--- config.mk ---
export PLATFORM = ihp-sg13g2
export DESIGN_NAME = nonrestoring_divider
export DESIGN_NICKNAME = d
export VERILOG_FILES = /design/src/rtl/nonrestoring_divider.sv
export SDC_FILE = /design/constraint.sdc
export NUM_CORES = 1
export LEC_CHECK = 0
export ABC_CLOCK_PERIOD_IN_PS = 3900
export BUFFER_PORTS_ARGS = -buffer_cell sg13g2_buf_2
export CAP_MARGIN = 15
export CORE_AREA = 18 18 179 166
export DETAILED_ROUTE_END_ITERATION = 7
export DIE_AREA = 0 0 197 184
export GPL_ROUTABILITY_DRIVEN = 1
export GPL_TIMING_DRIVEN = 0
export SLEW_MARGIN = 20
export SYNTH_ARGS = -nofsm -noshare
export SYNTH_HDL_FRONTEND = slang
export SYNTH_SLANG_ARGS = --single-unit
--- constraint.sdc ---
create_clock -name clk -period 3.9 [get_ports clk]
set_clock_uncertainty 0.2 [all_clocks]
set_input_delay 0.195 -clock clk [delete_from_list [all_inputs] [get_ports clk]]
set_output_delay 0.195 -clock clk [all_outputs]
set_load 0.02 [all_outputs]
--- src/rtl/nonrestoring_divider.sv ---
// Sequential unsigned radix-2 non-restoring divider.
// Two-cycle operand load, one quotient bit per cycle, final restore.
module nonrestoring_divider #(
    parameter int WIDTH = 16
) (
    input  logic             clk,
    input  logic             rst_n,
    input  logic             start,
    input  logic [WIDTH-1:0] data_in,
    output logic [WIDTH-1:0] quotient,
    output logic [WIDTH-1:0] remainder,
    output logic             done,
    output logic             busy,
    output logic             div_by_zero
);

    localparam int CW = $clog2(WIDTH + 1);

    typedef enum logic [2:0] {
        S_IDLE,
        S_LD_DVD,
        S_LD_DVR,
        S_ITER,
        S_CORRECT,
        S_DONE
    } state_t;

    state_t           state_q, state_d;
    logic [WIDTH:0]   a_q, a_d;
    logic [WIDTH-1:0] q_q, q_d;
    logic [WIDTH-1:0] m_q, m_d;
    logic [CW-1:0]    cnt_q, cnt_d;
    logic             dbz_q, dbz_d;
    logic             done_q, done_d;
    logic             busy_q, busy_d;

    logic [WIDTH:0]   a_shift;
    logic [WIDTH:0]   a_step;

    // One non-restoring step: shift {A,Q}, then add or subtract M by sign of A
    always_comb begin
        a_shift = {a_q[WIDTH-1:0], q_q[WIDTH-1]};
        if (a_q[WIDTH]) begin
            a_step = a_shift + {1'b0, m_q};
        end else begin
            a_step = a_shift - {1'b0, m_q};
        end
    end

    // Controller next state and datapath next values
    always_comb begin
        state_d = state_q;
        a_d     = a_q;
        q_d     = q_q;
        m_d     = m_q;
        cnt_d   = cnt_q;
        dbz_d   = dbz_q;
        unique case (state_q)
            S_IDLE: begin
                if (start) begin
                    state_d = S_LD_DVD;
                    dbz_d   = 1'b0;
                end
            end
            S_LD_DVD: begin
                q_d     = data_in;
                state_d = S_LD_DVR;
            end
            S_LD_DVR: begin
                m_d   = data_in;
                a_d   = '0;
                cnt_d = CW'(WIDTH);
                if (data_in == '0) begin
                    q_d     = '1;
                    a_d     = {1'b0, q_q};
                    dbz_d   = 1'b1;
                    state_d = S_DONE;
                end else begin
                    state_d = S_ITER;
                end
            end
            S_ITER: begin
                a_d   = a_step;
                q_d   = {q_q[WIDTH-2:0], ~a_step[WIDTH]};
                cnt_d = cnt_q - CW'(1);
                if (cnt_q == CW'(1)) begin
                    state_d = S_CORRECT;
                end
            end
            S_CORRECT: begin
                if (a_q[WIDTH]) begin
                    a_d = a_q + {1'b0, m_q};
                end
                state_d = S_DONE;
            end
            S_DONE: begin
                if (!start) begin
                    state_d = S_IDLE;
                end
            end
            default: begin
                state_d = S_IDLE;
            end
        endcase
        done_d = (state_d == S_DONE);
        busy_d = (state_d != S_IDLE) && (state_d != S_DONE);
    end

    // State, datapath and registered status flags
    always_ff @(posedge clk or negedge rst_n) begin
        if (!rst_n) begin
            state_q <= S_IDLE;
            a_q     <= '0;
            q_q     <= '0;
            m_q     <= '0;
            cnt_q   <= '0;
            dbz_q   <= 1'b0;
            done_q  <= 1'b0;
            busy_q  <= 1'b0;
        end else begin
            state_q <= state_d;
            a_q     <= a_d;
            q_q     <= q_d;
            m_q     <= m_d;
            cnt_q   <= cnt_d;
            dbz_q   <= dbz_d;
            done_q  <= done_d;
            busy_q  <= busy_d;
        end
    end

    assign quotient    = q_q;
    assign remainder   = a_q[WIDTH-1:0];
    assign done        = done_q;
    assign busy        = busy_q;
    assign div_by_zero = dbz_q;

endmodule

[Yosys cells after proc, flatten, opt, wreduce, memory -nomap -nowiden]
Index checks and enable logic that the tools add are counted.
Storage, ports and cells
  register bits: 60
  bits of input ports: 19
  output and inout port bits: 35
  logic and storage cells: 51
Operators by class
  add/subtract/negate cells: 4
  equality and inequality tests: 11
  muxes and demuxes: 15
  bitwise gates (word level): 1
  reductions and logical operators: 11
Operator list (count)
  $pmux 17 s3: 1
  $pmux 16 s3: 1
  $add 17x16->17: 2
  $mux 17: 2
  $mux 16: 2
  $pmux 3 s6: 1
  $sub 17x16->17: 1
  $logic_not 16->1: 1
  $mux 3: 4
  $pmux 5 s2: 1
  $eq 3x3->1 const B: 3
  $reduce_bool 3->1: 3
  $eq 3x2->1 const B: 2
  $ne 2x2->1 const B: 3
  $eq 5x1->1 const B: 1
  $sub 5x1->5 const B: 1
  $reduce_and 2->1: 2
  $reduce_bool 2->1: 2
  $eq 3x1->1 const B: 1
  $logic_not 3->1: 1
  $ne 3x3->1 const B: 1
  $reduce_and 3->1: 1
  $mux 1: 2
  $pmux 1 s2: 1
  2 further kinds: 2

[Depth between registers and ports, before layout]
Gate-level depths: netlist (run 1).
  depth after elaboration: 5
  mapped depth: 15
  gate-level depth less buffers: 12

[Worst setup path after synthesis (run 1)]
OpenSTA, ideal clock, no wires.
  path type: flip-flop to flip-flop
  start point: register m_q[1]
  end point: register a_q[12]
  setup time: 0.127 ns
  arrival time: 1.777 ns
  required time: 3.573 ns
  path slack: 1.796 ns
  cell stages (with the launch flop): 14
  path buffers: 2
  period minus slack after synthesis: 2.104 ns
  cells stage by stage: dfrbpq_1 buf_16 buf_16 nor4_2 nor3_2 a221oi_1 a221oi_1 o21ai_1 nand3_1 a21oi_2 xnor2_1 a22oi_1 a21o_1 a22oi_1
Between the ends
  word-level cells in the longest chain between the ends: 3
  elaborated cells between the ends (all ways): 6
  those cells by class: add/sub (3); mux (3)
RTL lines
  start, declared: RTL line 31  | logic [WIDTH-1:0] m_q, m_d;
  start signal, assigned: RTL line 124  | m_q <= m_d;
  $add 17x16->17 (tied with other cells): RTL line 92  | a_d = a_q + {1'b0, m_q};
  $mux 17 (on tied branches): RTL line 91, 43
  $pmux 17 s3 (*): RTL line 58  | unique case (state_q)
  end signal, assigned: RTL line 113  | a_q <= '0;
  end signal, assigned: RTL line 122  | a_q <= a_d;
  end, declared: RTL line 29  | logic [WIDTH:0] a_q, a_d;
Mark *: on every way between the ends. The rest lies on a longest branch, timed or not. The select of a mux whose other input is x is not followed.
A chain may end at the register's enable or synchronous reset.

[Final worst setup path (run 1)]
  start point: register m_q[1]
  end point: register a_q[14]
The elaborated chain is that of the path after synthesis.

==> results of run 1 <==
state kept, by name (all words and copies together), names as in the netlist:
register and cells:
a_q 17, m_q 16, quotient 16, cnt_q 5, state_q 3, busy 1, div_by_zero 1, done 1
per-stage QoR:
step	hold WS, ns	setup WS, ns	cells	area (um2)
2_1_floorplan	0.0796	1.80	692	9170
3_3_place_gp	0.0944	1.42	745	9650
3_5_place_dp	0.0936	1.26	793	10000
4_1_cts	0.102	1.23	831	11000
5_1_grt	0.120	0.963	831	11000
6_report	0.100	1.18	831	11000
cell families after synthesis:
logic type / count (synthesis)
AO/OA/AOI/OAI: 193
AND/OR/NAND/NOR: 266
multiplexers: 13
XOR/XNOR: 61
buffers and inverters: 99
flip-flops: 60
timing repair:
action | in CTS | in global routing
endpoints found under the hold margin | 30 | 0
hold buffers | 17 | 0
endpoints found under the setup margin | 0 | 0
layout by cell type (no fill, tap or decap), types with 13 or more instances in the layout:
| cell type | count |
|---|---|
| a221oi_1 | 14 |
| buf_2 | 59 |
| nand2_1 | 71 |
| mux2_1 | 13 |
| dfrbpq_1 | 60 |
| nand2b_1 | 28 |
| xnor2_1 | 48 |
| a21oi_1 | 48 |
| buf_1 | 109 |
| buf_16 | 18 |
| o21ai_1 | 89 |
| inv_1 | 29 |
| and2_1 | 18 |
| nor2_1 | 57 |
| a22oi_1 | 29 |
| dlygate4sd3_1 | 17 |
| xor2_1 | 13 |
worst paths after layout:
path | slack (ns) | to | from
setup reg to reg | 1.18 | a_q[14]$_DFFE_PN0P_ | m_q[1]$_DFFE_PN0P_
min in group asynchronous | 0.26 | quotient[0]$_DFFE_PN0P_ | rst_n
hold reg to reg | 0.10 | div_by_zero$_DFFE_PN0P_ | div_by_zero$_DFFE_PN0P_
setup / recovery | 1.18 | a_q[14]$_DFFE_PN0P_ | m_q[1]$_DFFE_PN0P_
max in group asynchronous | 2.66 | quotient[1]$_DFFE_PN0P_ | rst_n
hold / removal | 0.10 | div_by_zero$_DFFE_PN0P_ | div_by_zero$_DFFE_PN0P_
critical path, stage by stage (launching register included):
cell	delay, ns
dfrbpq_1	0.21
buf_16	0.10
buf_16	0.06
buf_1	0.17
a21oi_1	0.12
nor3_2	0.11
nor3_2	0.08
a221oi_1	0.32
a221oi_1	0.22
o21ai_1	0.22
nand4_1	0.21
nand2_1	0.12
xor2_1	0.11
o21ai_1	0.13
nor3_1	0.08
nor4_2	0.14
per-layer routing:
metal	global-route usage, %	vias up	part of all wire (%)
Metal4	0.421	6	4.6
Metal3	15.3	198	47
Metal1	-	2702	-
Metal5	0	-	0.23
Metal2	21.8	2611	48
cell type report:
cell class / count / area, um2
Fill cell: 1398 / 12000
Multi-Input combinational cell: 533 / 5430
Sequential cell: 60 / 2940
Timing Repair Buffer: 118 / 1110
Clock buffer: 17 / 749
Buffer: 73 / 655
Inverter: 26 / 143
Clock inverter: 4 / 21.8
==> flow_summary.toml, run 1 <==
[timing]
fmax_ghz = 0.368
setup_viol = 0
finalCritPeriodShare_pct = 69.7
rsz0062_at_grt = "false"
fin_tns_setup_ns = 0
hold_viol = 0
min_period_ns = 2.72
drv_fanout = 1
worstMarginPinSlew_ns = 0.494
slew_violations = 0
slew_headroom_pct = 80.3

[critical_path]
endpoint_kind = "flop"
worstPathArrival_ns = 2.67
critPathLaunchType = "flop"
criticalPathCategory = "flop to flop"
reg2reg_depth = 15
cp.required_ns = 3.85
crit_path_max_fanout = 8

[yosys]
synthesis.nets = 711
synthFlopType = "dfrbpq_1"
synthesis.area_um2 = 9170
synthesis.instances = 692
synth_comb_area_leader = "simple AND/OR/NAND/NOR gates"
synthTopCellsByArea = "dfrbpq_1 (32%), o21ai_1 (8.8%), xnor2_1 (7.6%), nand2_1 (5.6%), buf_1 (4.8%)"
synth_compound_area_share_pct = 21.1
yosysWarnings = 1
synth-seq-cells = 60
syn-mean-instance-area_um2 = 13.2
yosysUniqueCellTypes = 36
post_synth_and_or_nand_nor_area_fraction_pct = 25.9
synth.area.mux_share_pct = 2.57
synth.top_cells.by_count = "o21ai_1 (89), nand2_1 (71), buf_1 (61)"
ys_seq_area_share_pct = 32.1
synth_top_area_share_pct = 32.1
synth_top_cell_by_area = "dfrbpq_1"
synth_xor_xnor_area_share_pct = 9.66
synth_most_common_cell = "o21ai_1"

[outcome]
violations = "fanout limit"
status = "finished with violations"

[layout]
fin_util_pct = 48.0
drive_gt1_share_pct = 11.6
diodes = 0
syn2layout_area_growth_pct = 20.5
layout.nets = 848

[min_path]
min_path_type = "flop to flop"
holdPathStages = 2

[global_routing]
antenna_found_initial = 0
grt_max_degree = 17
grt.overflow.total = 0
grt_pass1_vias = 5278
track_usage_pct = 9.17
grt_pass1_wl_um = 37300

[drt]
dr.pass1.iters = 4
drt-initial-drc-count = 357
ant_nets = 0
num_vias = 5517
dr_wl_metal4_um = 1120
drc = 0
wl_um = 24500
routedWlPerCell_um = 29.5
route.metal3.wl_um = 11500
wl_metal2_um = 11800
viasPerCell = 6.64

[clocking]
cts_setup_buffers = 0
h-tree-depth = 4
cts_resized = 0
clockBufferDepth = 2
path_clk_slew_ns = 0.03
cts_root_buf = "buf_8"
cts_tree = "done"
cts_buffers = 17
worstSkewPairLatency_ns = 0.30
cts_num_sinks = 60

[placement]
gp_congestion = 0.468
dp_hpwl_um = 19200
io_buffers = 53

[floorplanning]
io_pins = 54
core-area_um2 = 23000
chipWidth_um = 197
nWellTaps = 0
die_area_um2 = 36200
rows = 38
initial_core_util_pct = 39.8
fp.dieH_um = 184

[flow_run]
drv_cap = 0
Power of run 1 is not shown: default switching activity piles up to over one toggle a cycle in this logic, so the estimate is an artifact.
==> run 2: changes to the inputs <==
- ABC_AREA: unset -> 1
- ABC_CLOCK_PERIOD_IN_PS: 3900 -> 2300
- CORE_AREA: 18 18 179 166 -> 18 18 169 157
- DIE_AREA: 0 0 197 184 -> 0 0 187 175
- clock period: 3.9 -> 2.3 ns (I/O delays scaled with it)
==> run 2 against run 1 <==
- the flow finishes with violations (fanout limit, setup timing)
- via count down 6.1%
- worst hold slack worse by 0.0018 ns
- first-iteration DRC count increased by 11%
- routed wire length is 8.7% lower
- die area fell by 9.7%
- cell area fell by 4.6%
- synthesized cell count down 3.9%
- register-to-register slack worse by 1.6 ns
- sequential share of layout area up 1.4 points
- non-clock buffer count rose by 33
- count of clock-buffer cells in the layout stayed put
- flip-flop and latch count did not move
- critical path type unchanged
- critical endpoint is now a_q[16]$_DFFE_PN0P_
- highest routed layer unchanged
==> flow_summary.toml, run 2 <==
[clocking]
cts_root_buf = "buf_8"
cts_tree = "done"
h-tree-depth = 4
cts_num_sinks = 60
worstSkewPairLatency_ns = 0.30
clockBufferDepth = 2
path_clk_slew_ns = 0.03
cts_buffers = 17

[yosys]
synthesis.nets = 684
synth-seq-cells = 60
ys_seq_area_share_pct = 36.7
yosysUniqueCellTypes = 32
synthTopCellsByArea = "dfrbpq_1 (37%), nand2_1 (12%), inv_1 (7.7%), a21oi_1 (5.3%), o21ai_1 (5.0%)"
synth_most_common_cell = "nand2_1"
synthFlopType = "dfrbpq_1"
synthesis.area_um2 = 8020
synth.top_cells.by_count = "nand2_1 (132), inv_1 (114), dfrbpq_1 (60)"
synth_top_cell_by_area = "dfrbpq_1"
syn-mean-instance-area_um2 = 12.1
yosysWarnings = 1
synthesis.instances = 665
synth_top_area_share_pct = 36.7

[critical_path]
cp.required_ns = 2.28
worstPathArrival_ns = 2.69
crit_path_start = "a_q[16]$_DFFE_PN0P_"
criticalPathCategory = "flop to flop"
rr_startpoint = "a_q[16]$_DFFE_PN0P_"
critPathLaunchType = "flop"
critPathMaxStageDelay_ns = 0.23
crit_path_max_fanout = 4
reg2reg_depth = 26
r2r_setup_slack_ns = -0.41
slowest_stage = "dfrbpq_2"
endpoint_kind = "flop"
worstReg2RegEnd = "a_q[16]$_DFFE_PN0P_"
critPathCapture = "a_q[16]$_DFFE_PN0P_"
cp_common_cell = "nand2_2"

[layout]
top_register = "a_q"
drive_gt1_share_pct = 16.4
layout_commonest_cell = "buf_1"
largest_reg_flops = 17
syn2layout_area_growth_pct = 31.4
diodes = 0
final_cells = 873
fin_util_pct = 51.4
regArea_um2 = 2950
layout.nets = 890
layout_common_cells = "buf_1 (140), nand2_1 (119), inv_1 (114)"
nFillCells = 1218
design_area_um2 = 10500
multi_input_area_um2 = 4230

[drt]
num_vias = 5181
routedWlPerCell_um = 25.6
drt-initial-drc-count = 396
dr.pass1.iters = 5
ant_nets = 0
drc = 0
dr_wl_metal4_um = 1400
wl_um = 22300
route.metal3.wl_um = 9910
wl_metal2_um = 11000
viasPerCell = 5.93

[floorplanning]
nWellTaps = 0
core-area_um2 = 20500
io_pins = 54
rows = 36
die_area_um2 = 32700
fp.dieH_um = 175
chipWidth_um = 187
initial_core_util_pct = 39.1

[flow_run]
drv_cap = 0

[timing]
worstMarginPinSlew_ns = 0.330
fmax_ghz = 0.368
finalCritPeriodShare_pct = 118
hold_viol = 0
slew_violations = 0
setup_viol = 8
rsz0062_at_grt = "true"
fin_hold_ws_ns = 0.0983
min_period_ns = 2.71
drv_fanout = 1
slew_headroom_pct = 86.8
timing.final.ws_setup_ns = -0.415

[global_routing]
grt_pass1_vias = 5182
grt.overflow.total = 0
grt_pass1_wl_um = 34700
antenna_found_initial = 0
track_usage_pct = 9.45
grt_max_degree = 17

[outcome]
violations = "fanout limit, setup timing"
status = "finished with violations"

[placement]
gp_congestion = 0.483
dp_hpwl_um = 16000
dp.cells = 746
placed_area_um2 = 8700
io_buffers = 53

[min_path]
min_path_type = "flop to flop"
==> run 2: cell type report <==
cell class | count | area share (%)
sequential | 60 | 28.0
clock buffer | 17 | 7.11
inverter | 116 | 6.20
clock inverter | 4 | 0.207
multi-input combinational | 452 | 40.2
buffer | 35 | 2.57
timing repair buffer | 189 | 15.7
==> run 2: how the worst min path moves through the flow <==
stage	from	to	depth (start not counted)
final	cnt_q[4]$_DFFE_PN0P_	cnt_q[4]$_DFFE_PN0P_	1
after global routing	div_by_zero$_DFFE_PN0P_	div_by_zero$_DFFE_PN0P_	2
after CTS	cnt_q[1]$_DFFE_PN0P_	cnt_q[1]$_DFFE_PN0P_	1
after detailed placement	cnt_q[1]$_DFFE_PN0P_	cnt_q[1]$_DFFE_PN0P_	1
after global placement	cnt_q[4]$_DFFE_PN0P_	cnt_q[4]$_DFFE_PN0P_	1
after floorplan	rst_n	a_q[0]$_DFFE_PN0P_	0
==> run 2: logic make-up (layout without fill, tap and decap cells) <==
kind of cell	count (synthesis)	count (layout)	synth area share [%]
flops	60	60	36.7
compound gates	132	132	16.5
buf+inv	153	361	11.9
xor+xnor	26	26	4.71
simple gates	294	294	30.2
==> run 2: per-stage QoR <==
step	setup TNS, ns	setup WS (ns)
3_3_place_gp	-0.983	-0.300
3_5_place_dp	-2.37	-0.432
2_1_floorplan	0	0.124
6_report	-2.25	-0.415
5_1_grt	-4.40	-0.667
4_1_cts	-1.75	-0.305
==> run 2: metal layers <==
layer	track usage (%)	vias up	share of wire, %
Metal1	-	2586	-
Metal2	22.5	2376	49
Metal3	15.4	216	44
Metal4	0.574	3	6.3
Metal5	0	-	0.085
==> run 2: what timing repair did <==
action                     4_1_cts  5_1_grt
resized for setup               24       26
pin swaps                       19       22
hold buffers                    17        0
setup endpoints to repair       11       18
hold endpoints to repair        37        0
setup buffers                  136       20
==> run 2: critical path, delay by kind of cell, from the launching register on <==
family / cells / cell delay, ns
buffers and inverters: 3 / 0.23
DFF: 1 / 0.23
and+or+nand+nor: 23 / 1.92
Power of run 2 is left out for the same reason.
==> run 3: changes to the inputs <==
- ABC_CLOCK_PERIOD_IN_PS: 2300 -> 2400
- clock period: 2.3 -> 2.4 ns (I/O delays scaled with it)
==> run 3 against run 2 <==
- the run still ends with fanout limit, setup timing unresolved
- via count grew 0.33%
- count of clock-buffer cells in the layout is the same
- register-to-register slack gained 0.099 ns
- flip-flop and latch count is the same
- fmax is essentially flat
- cell area is essentially flat
- sequential share of layout area is essentially flat
- worst setup slack gained 0.099 ns
- largest cell class unchanged
==> flow_summary.toml, run 3 (same netlist as run 2, synthesis figures left out) <==
[drt]
drt-initial-drc-count = 387
ant_nets = 0
viasPerCell = 5.95
wl_um = 22300
routedWlPerCell_um = 25.5
drc = 0
dr.pass1.iters = 4
num_vias = 5198

[clocking]
h-tree-depth = 4
path_clk_slew_ns = 0.03
cts_num_sinks = 60
worstSkewPairLatency_ns = 0.30
cts_buffers = 17
cts_root_buf = "buf_8"
cts_tree = "done"
clockBufferDepth = 2

[outcome]
violations = "fanout limit, setup timing"
status = "finished with violations"

[global_routing]
grt.overflow.total = 0
track_usage_pct = 9.45
antenna_found_initial = 0
grt_max_degree = 17
grt_pass1_wl_um = 34700
grt_pass1_vias = 5182

[layout]
largest_reg_flops = 17
layout_commonest_cell = "buf_1"
nFillCells = 1219
layout.nets = 890
drive_gt1_share_pct = 16.0
top_register = "a_q"
diodes = 0
final_cells = 873
syn2layout_area_growth_pct = 31.2
layout_common_cells = "buf_1 (141), nand2_1 (119), inv_1 (114)"

[timing]
timing.final.ws_setup_ns = -0.316
setup_viol = 8
rsz0062_at_grt = "true"
worstMarginPinSlew_ns = 0.350
finalCritPeriodShare_pct = 113
slew_violations = 0
slew_headroom_pct = 86.1
fmax_ghz = 0.368
drv_fanout = 1
min_period_ns = 2.72
fin_hold_ws_ns = 0.0981
hold_viol = 0

[min_path]
min_path_type = "flop to flop"

[critical_path]
critPathBufInv = 4
cp_top_family = "simple AND/OR/NAND/NOR gates"
cp_common_cell = "nand2_2"
criticalPathCategory = "flop to flop"
critPathMaxStageDelay_ns = 0.20
slowest_stage = "dfrbpq_2"
endpoint_kind = "flop"
worstPathArrival_ns = 2.69
cp.required_ns = 2.38
critPathLaunchType = "flop"
crit_path_max_fanout = 4

[placement]
dp.cells = 746
dp_hpwl_um = 16000
gp_congestion = 0.483
io_buffers = 53
pre_cts_slack_ns = -0.332

[floorplanning]
fp.dieH_um = 175
initial_core_util_pct = 39.1
rows = 36
core-area_um2 = 20500
die_area_um2 = 32700
io_pins = 54
chipWidth_um = 187
nWellTaps = 0

[flow_run]
drv_cap = 0
==> run 3: cell types whose count changed in the layout (fill, tap and decap cells not counted) <==
cell and delta:
buf_1 +1, buf_2 -1, nor2_1 +2, nor2_2 -2
==> run 3: per-layer routing <==
layer / routed length [um] / global-route usage, % / vias to the layer above
Metal1: - / - / 2586
Metal2: 11000 / 22.5 / 2368
Metal3: 9880 / 15.4 / 242
Metal5: 10 / 0 / -
Metal4: 1450 / 0.574 / 2
==> run 3: area by class of cell <==
| type | instances | area [um2] | area share, % |
|---|---|---|---|
| multi-input cells | 452 | 4230 | 40.2 |
| flip-flops and latches | 60 | 2950 | 28.0 |
| repair buffers | 189 | 1650 | 15.7 |
| clock buffers | 17 | 749 | 7.12 |
| inverters | 116 | 653 | 6.21 |
| plain buffers | 35 | 270 | 2.57 |
| clock inverters | 4 | 21.8 | 0.207 |
==> run 3: path summary, 6_finish.rpt <==
check / start / endpoint / slack, ns / depth (start not counted)
max: m_q[3]$_DFFE_PN0P_ / a_q[16]$_DFFE_PN0P_ / -0.32 / 26
min: cnt_q[4]$_DFFE_PN0P_ / cnt_q[4]$_DFFE_PN0P_ / 0.1 / 1
max reg2reg: m_q[3]$_DFFE_PN0P_ / a_q[16]$_DFFE_PN0P_ / -0.32 / 26
min reg2reg: cnt_q[4]$_DFFE_PN0P_ / cnt_q[4]$_DFFE_PN0P_ / 0.1 / 1
max in group asynchronous: rst_n / a_q[4]$_DFFE_PN0P_ / 1.40 / 4
min in group asynchronous: rst_n / m_q[15]$_DFFE_PN0P_ / 0.20 / 3
==> run 3: repair_timing <==
action / 4_1_cts / 5_1_grt
hold endpoints to repair: 37 / 0
pin swaps: 18 / 23
gates resized for setup: 23 / 24
endpoints found under the setup margin: 11 / 15
hold buffers: 17 / 0
setup buffers: 136 / 20
==> run 3: worst reg2reg max path, delay by kind of cell (launching register included) <==
kind          cells  stage delay, ns
flops             1            0.20
simple gates     21            1.75
buf+inv           4            0.34
xor+xnor          1            0.11
==> run 3: per-stage QoR <==
step	setup TNS, ns	area [um2]	utilization [%]
2_1_floorplan	0	8020	-
3_3_place_gp	-0.542	8500	41.4
3_5_place_dp	-1.28	8700	42.4
4_1_cts	-0.960	10500	51.4
5_1_grt	-3.42	10500	51.3
6_report	-1.49	10500	51.3
Power of run 3 is left out for the same reason.
